===== src/rtl/tartaruga_pkg.sv =====
// Shared bus and cache-line types for the tartaruga memory subsystem.
package tartaruga_pkg;

  typedef logic [31:0]  bus32_t;
  typedef logic [127:0] line_t;

  localparam int unsigned LINE_OFFSET_W = 4;

endpackage


===== src/rtl/dcache_miss_handler.sv =====
// Data-cache line-miss initiator: optional dirty-victim writeback, then a refill
// read, then a hand-off of the refill line to the cache.
module dcache_miss_handler
  import tartaruga_pkg::*;
#(
  parameter int unsigned TIMEOUT_CYC = 64
) (
  input  logic   clk_i,
  input  logic   rst_i,
  input  logic   miss_valid_i,
  output logic   miss_ready_o,
  input  bus32_t miss_addr_i,
  input  logic   miss_dirty_i,
  input  bus32_t victim_addr_i,
  input  line_t  victim_data_i,
  output logic   fill_valid_o,
  input  logic   fill_ready_i,
  output bus32_t fill_addr_o,
  output line_t  fill_data_o,
  output logic   mem_req_valid_o,
  input  logic   mem_req_ready_i,
  output bus32_t mem_addr_o,
  output logic   mem_we_o,
  output line_t  mem_data_wr_o,
  input  logic   mem_rsp_valid_i,
  output logic   mem_rsp_ready_o,
  input  bus32_t mem_rsp_addr_i,
  input  line_t  mem_data_line_i,
  output logic   busy_o,
  output logic   err_o
);

  typedef enum logic [2:0] {
    S_IDLE,
    S_WB_REQ,
    S_WB_RSP,
    S_RF_REQ,
    S_RF_RSP,
    S_FILL,
    S_ERR
  } state_e;

  localparam int unsigned TW = (TIMEOUT_CYC > 0) ? $clog2(TIMEOUT_CYC + 1) : 1;

  state_e          state_q;
  bus32_t          miss_addr_q;
  bus32_t          victim_addr_q;
  line_t           victim_data_q;
  line_t           fill_data_q;
  logic [TW-1:0]   timer_q;

  logic            timeout_hit;
  logic            rsp_hs;
  logic            rsp_match_victim;
  logic            rsp_match_miss;
  logic            unused_addr_bits;

  // The timer value seen here is the count before this cycle's increment, so the
  // hit fires on the cycle the count would reach TIMEOUT_CYC.
  assign timeout_hit      = (TIMEOUT_CYC != 0) && (timer_q == TW'(TIMEOUT_CYC - 1));
  assign rsp_hs           = mem_rsp_valid_i && mem_rsp_ready_o;
  assign rsp_match_victim = mem_rsp_addr_i[31:LINE_OFFSET_W] == victim_addr_q[31:LINE_OFFSET_W];
  assign rsp_match_miss   = mem_rsp_addr_i[31:LINE_OFFSET_W] == miss_addr_q[31:LINE_OFFSET_W];
  assign unused_addr_bits = ^{mem_rsp_addr_i[LINE_OFFSET_W-1:0],
                              miss_addr_i[LINE_OFFSET_W-1:0],
                              victim_addr_i[LINE_OFFSET_W-1:0]};

  always_ff @(posedge clk_i) begin
    if (rst_i) begin
      state_q       <= S_IDLE;
      miss_addr_q   <= '0;
      victim_addr_q <= '0;
      victim_data_q <= '0;
      fill_data_q   <= '0;
      timer_q       <= '0;
    end else begin
      case (state_q)
        S_IDLE: begin
          if (miss_valid_i) begin
            miss_addr_q   <= {miss_addr_i[31:LINE_OFFSET_W], {LINE_OFFSET_W{1'b0}}};
            victim_addr_q <= {victim_addr_i[31:LINE_OFFSET_W], {LINE_OFFSET_W{1'b0}}};
            victim_data_q <= victim_data_i;
            state_q       <= miss_dirty_i ? S_WB_REQ : S_RF_REQ;
          end
        end
        S_WB_REQ: begin
          if (mem_req_ready_i) begin
            state_q <= S_WB_RSP;
            timer_q <= '0;
          end
        end
        S_WB_RSP: begin
          if (rsp_hs) begin
            state_q <= rsp_match_victim ? S_RF_REQ : S_ERR;
          end else if (timeout_hit) begin
            state_q <= S_ERR;
          end else begin
            timer_q <= timer_q + TW'(1);
          end
        end
        S_RF_REQ: begin
          if (mem_req_ready_i) begin
            state_q <= S_RF_RSP;
            timer_q <= '0;
          end
        end
        S_RF_RSP: begin
          if (rsp_hs) begin
            if (rsp_match_miss) begin
              fill_data_q <= mem_data_line_i;
              state_q     <= S_FILL;
            end else begin
              state_q <= S_ERR;
            end
          end else if (timeout_hit) begin
            state_q <= S_ERR;
          end else begin
            timer_q <= timer_q + TW'(1);
          end
        end
        S_FILL: begin
          if (fill_ready_i) state_q <= S_IDLE;
        end
        S_ERR:   state_q <= S_ERR;
        default: state_q <= S_IDLE;
      endcase
    end
  end

  assign miss_ready_o    = (state_q == S_IDLE);
  assign busy_o          = (state_q != S_IDLE);
  assign err_o           = (state_q == S_ERR);
  assign mem_req_valid_o = (state_q == S_WB_REQ) || (state_q == S_RF_REQ);
  assign mem_we_o        = (state_q == S_WB_REQ);
  assign mem_addr_o      = (state_q == S_WB_REQ) ? victim_addr_q :
                           (state_q == S_RF_REQ) ? miss_addr_q   : '0;
  assign mem_data_wr_o   = (state_q == S_WB_REQ) ? victim_data_q : '0;
  assign mem_rsp_ready_o = (state_q == S_WB_RSP) || (state_q == S_RF_RSP);
  assign fill_valid_o    = (state_q == S_FILL);
  assign fill_addr_o     = miss_addr_q;
  assign fill_data_o     = fill_data_q;

endmodule


===== config.mk =====
export PLATFORM = asap7
export DESIGN_NAME = dcache_miss_handler
export DESIGN_NICKNAME = d
export VERILOG_FILES = /design/src/rtl/tartaruga_pkg.sv /design/src/rtl/dcache_miss_handler.sv
export SDC_FILE = /design/constraint.sdc
export NUM_CORES = 1
export LEC_CHECK = 0
export ABC_AREA = 1
export BUFFER_PORTS_ARGS = -buffer_cell BUFx2_ASAP7_75t_R
export CAP_MARGIN = 20
export CORE_UTILIZATION = 40
export CORNER = TC
export DETAILED_ROUTE_END_ITERATION = 6
export PLACE_DENSITY = 0.67
export SYNTH_ARGS = -nofsm -noshare
export SYNTH_HDL_FRONTEND = slang
export SYNTH_SLANG_ARGS = --single-unit

===== constraint.sdc =====
# times in ps, capacitances in fF
create_clock -name clk_i -period 510 [get_ports clk_i]
set_input_delay 102 -clock clk_i [delete_from_list [all_inputs] [get_ports clk_i]]
set_output_delay 102 -clock clk_i [all_outputs]
set_load 2 [all_outputs]

After elaboration in Yosys (flattened, before gate mapping)

Cells that the tools add are included.

Equality and inequality tests: 16
Add/sub/neg operators: 1
Multiplexer cells: 18
Reduce and logical (&&, ||, !) cells: 12

Operators by type and width:

| operator              | count |
|---|---|
| $mux W128             | 1 |
| $mux W32              | 2 |
| $eq A28 B28 Y1        | 2 |
| $mux W3               | 8 |
| $mux W7               | 3 |
| $pmux W3 S7           | 1 |
| $pmux W7 S2           | 1 |
| $ne A2 B2 Y1 const B  | 5 |
| $eq A3 B3 Y1 const B  | 3 |
| $reduce_and A4 Y1     | 2 |
| $add A7 B1 Y7 const B | 1 |
| $eq A7 B6 Y1 const B  | 1 |
| $eq A3 B2 Y1 const B  | 2 |
| $mux W2               | 2 |
| $ne A2 B1 Y1 const B  | 2 |
| $reduce_or A2 Y1      | 2 |
| $eq A3 B1 Y1 const B  | 1 |
| $logic_not A3 Y1      | 1 |
| $reduce_and A3 Y1     | 1 |
| $reduce_bool A3 Y1    | 1 |
| $logic_or A1 B1 Y1    | 2 |
| $reduce_and A2 Y1     | 1 |
| $reduce_bool A2 Y1    | 1 |
| $logic_and A1 B1 Y1   | 1 |

Word-level logic and storage cells: 53
Bits of input ports: 359
Register bits: 322

Depth between registers and ports, before layout

Depth after elaboration: 5
Mapped depth: 12
Mapped depth without buffers: 9

Least setup slack after synthesis

No wires, ideal clock.

Path kind: reg-to-output
From: register state_q[0]
To: output port mem_data_wr_o[107]
Data arrival time: 237.9 ps
Slack: 170.1 ps
Path buffers: 3
Cell stages (with the launch flop): 8
Cells stage by stage: DFFHQNx1 > BUFx4f > INVx3 > AND3x1 > INVx1 > BUFx2 > BUFx2 > NOR2x1

Longest elaborated chain between the ends: 2

RTL lines:

| what                   | RTL line                   | RTL |
|---|---|---|
| from (decl)            | dcache_miss_handler.sv:45  | `state_e state_q;` |
| from (signal assigned) | dcache_miss_handler.sv:83  | `state_q <= miss_dirty_i ? S_WB_REQ : S_RF_REQ;` |
| from (signal assigned) | dcache_miss_handler.sv:94  | `state_q <= rsp_match_victim ? S_RF_REQ : S_ERR;` |
| $eq A3 B1 Y1           | dcache_miss_handler.sv:137 | `assign mem_data_wr_o = (state_q == S_WB_REQ) ? victim_data_q : '0;` |
| $mux W128              | dcache_miss_handler.sv:137 |  |
| to (decl)              | dcache_miss_handler.sv:24  | `output line_t mem_data_wr_o,` |

No other way between the ends.

Worst setup path after layout

From: register state_q[1]
To: output port mem_data_wr_o[28]

The elaborated chain is that of the path after synthesis.

==> results.sh <==
export IMPL_status="complete, but fails checks"
export IMPL_violations="max-slew violations"
export IMPL_cap_violations=0
export IMPL_grt_max_degree=100
export IMPL_drive_gt1_frac=0.418
export IMPL_top_usage_layer="M2"
export IMPL_placementRows=92
export IMPL_wl_per_cell_um=2.59
export IMPL_dpl_hpwl_um=5150
export IMPL_boundaryPins=686
export IMPL_fin_tns_setup_ps=0
export IMPL_routabilityCongestion=0.583
export IMPL_io_buffer_count=665
export IMPL_die_area_um2=728
export IMPL_ir_drop_mv=4.28
export IMPL_hold_path_class="input port to flop"
export IMPL_vias_per_cell=7.10
export IMPL_cts_tree="built"
export IMPL_synth_cells=1864
export IMPL_grt_pass1_vias=17800
export IMPL_use_m3=0.189
export IMPL_r2r_slack_ps=87
export IMPL_route_detailed_drc=0
export IMPL_fin_crit_sh=0.959
export IMPL_syn_avg_cell_area_um2=0.134
export IMPL_htreeDepth=1
export IMPL_setup_viol=0
export IMPL_first_iter_violations=343
export IMPL_max_freq_mhz=2050
export IMPL_crit_path_end_kind="output pin"
export IMPL_grt_pass1_wl_um=10000
export IMPL_rsz0062_at_grt="false"
export IMPL_power_mw=2.98
export IMPL_worst_slew_margin_rel=-0.0449
export IMPL_post_place_cells=2590
export IMPL_grtUsageTotal=0.107
export IMPL_start_util=0.403
export IMPL_cts_root_buffer="BUFx8"
export IMPL_finalNonFillerCells=2626
export IMPL_fin_crit_ps=489
export IMPL_path_clk_slew_ps=16
export IMPL_grt_util_m4=0.0860
export IMPL_yosys_warnings=1
export IMPL_multi_input_area_um2=133
export IMPL_synthFlopType="DFFHQNx1"
export IMPL_overflow=0
export IMPL_area_growth_pct=21.6
export IMPL_critPathKind="flop to output pin"
export IMPL_synth_seq_cells=322
export IMPL_die_y_um=27.0
export IMPL_die_w_um=27.0
export IMPL_skew_ps=10.9
export IMPL_core_area_um2=620
export IMPL_cts_buffer_depth=3
export IMPL_start_kind="flop"
export IMPL_ant_nets=0
export IMPL_fill_cells=3086
export IMPL_final_common_cell="BUFx2"
export IMPL_layout_common_cells="BUFx2, DFFHQNx1, NAND2x1"
export IMPL_firstDrtPassIters=4
export IMPL_antenna_cells=0
export IMPL_final_nets=2787
export IMPL_drt_total_wl_um=6800
export IMPL_arrival_ps=387
export IMPL_seq_area_um2=93.9
export IMPL_async_flop_share=0
export IMPL_seq_area_frac_synth=0.376
export IMPL_maxSlewViolCount=18
export IMPL_hold_viol=0
export IMPL_powerDensity_mw_per_mm2=9820
export IMPL_tightest_slew_ps=334
export IMPL_via_count=18600
export IMPL_p_leak_nw=268
export IMPL_use_m2=0.217
export IMPL_netlist_area_um2=250
export IMPL_cts_made_buffers=20
export IMPL_numClockSinks=322
export IMPL_crit_fanout=38
export IMPL_synthDistinctLibCells=30
export IMPL_clk_latency_ps=93
export IMPL_required_ps=408
==> kinds of logic after synthesis <==
family / share of synthesized area
compound gates: 0.236
xor+xnor: 0.0527
buf+inv: 0.0892
flops: 0.376
other cells: 0.000175
simple gates: 0.246
==> flip-flops by register name, indices dropped and copies added (netlist names) <==
name           count
fill_data_o      128
victim_data_q    128
fill_addr_o       28
victim_addr_q     28
timer_q            7
state_q            3
==> final timing paths <==
kind,to,cells past startpoint,from
worst max-delay path,mem_data_wr_o[28],5,state_q[1]$_SDFFE_PP0P_
worst min register to register,timer_q[6]$_SDFFE_PP0P_,1,timer_q[6]$_SDFFE_PP0P_
worst max register to register,fill_data_o[122]$_SDFFE_PP0P_,9,state_q[1]$_SDFFE_PP0P_
worst min-delay path,fill_data_o[46]$_SDFFE_PP0P_,3,mem_data_line_i[46]
==> cells in the mapped netlist (all sizes together), types with 2 or more instances <==
cell type	number	share of area
DFFHQN	322	0.38
NAND2	240	0.084
NOR2	205	0.072
INV	202	0.036
OA211	184	0.086
BUF	165	0.053
AOI21	140	0.065
OAI21	138	0.064
NAND3	130	0.084
XNOR2	56	0.036
AO22	28	0.015
XOR2	26	0.017
AND3	9	0.0032
OA21	6	0.0025
AO21	4	0.0014
AND2	3	0.0011
AOI211	2	0.0014
OR3	2	0.00070
==> area by class of cell <==
class                      instances  share of cell area
clock inverter                     3             0.00163
tie                                8             0.00115
tap                              184              0.0177
timing repair buffer             700               0.175
sequential                       322               0.310
inverter                         202              0.0298
clock buffer                      33              0.0258
multi-input combinational       1174               0.440
==> routing by layer <==
layer  up-vias  routed length [um]
M7           -                   0
M6           0                   3
M5           2                 474
M4         348                1200
M3        1279                2810
M2        9791                2310
M1        7213                   -
==> stage by stage <==
stage	utilization	hold WS (ps)	cell area, um2	worst slack [ps]
after global placement	0.476	53.3	295	107
after detailed placement	0.476	53.9	295	103
after floorplan	-	52.1	250	170
after CTS	0.489	30.0	303	14.0
after global routing	0.490	27.3	303	3.72
final	0.490	34.1	303	21.2
==> repair_timing <==
item	in CTS	in global routing
endpoints found under the setup margin	0	12
setup buffers	0	0
hold endpoints to repair	0	0
resized for setup	0	1
hold buffers	0	0
==> power by group <==
group	leakage [nW]	internal, mW	switching, mW	total [mW]
sequential	71.7	1.02	0.148	1.16
clock	12.3	0.318	0.280	0.599
combinational	184	0.511	0.705	1.22
==> worst max-delay path: stages (launching register included) <==
cell      delay, ps
DFFHQNx1         87
AND3x1           45
INVx4            41
BUFx6f           51
NOR2x1           19
BUFx2            25
Note: power is estimated with default switching activity, not from simulation.
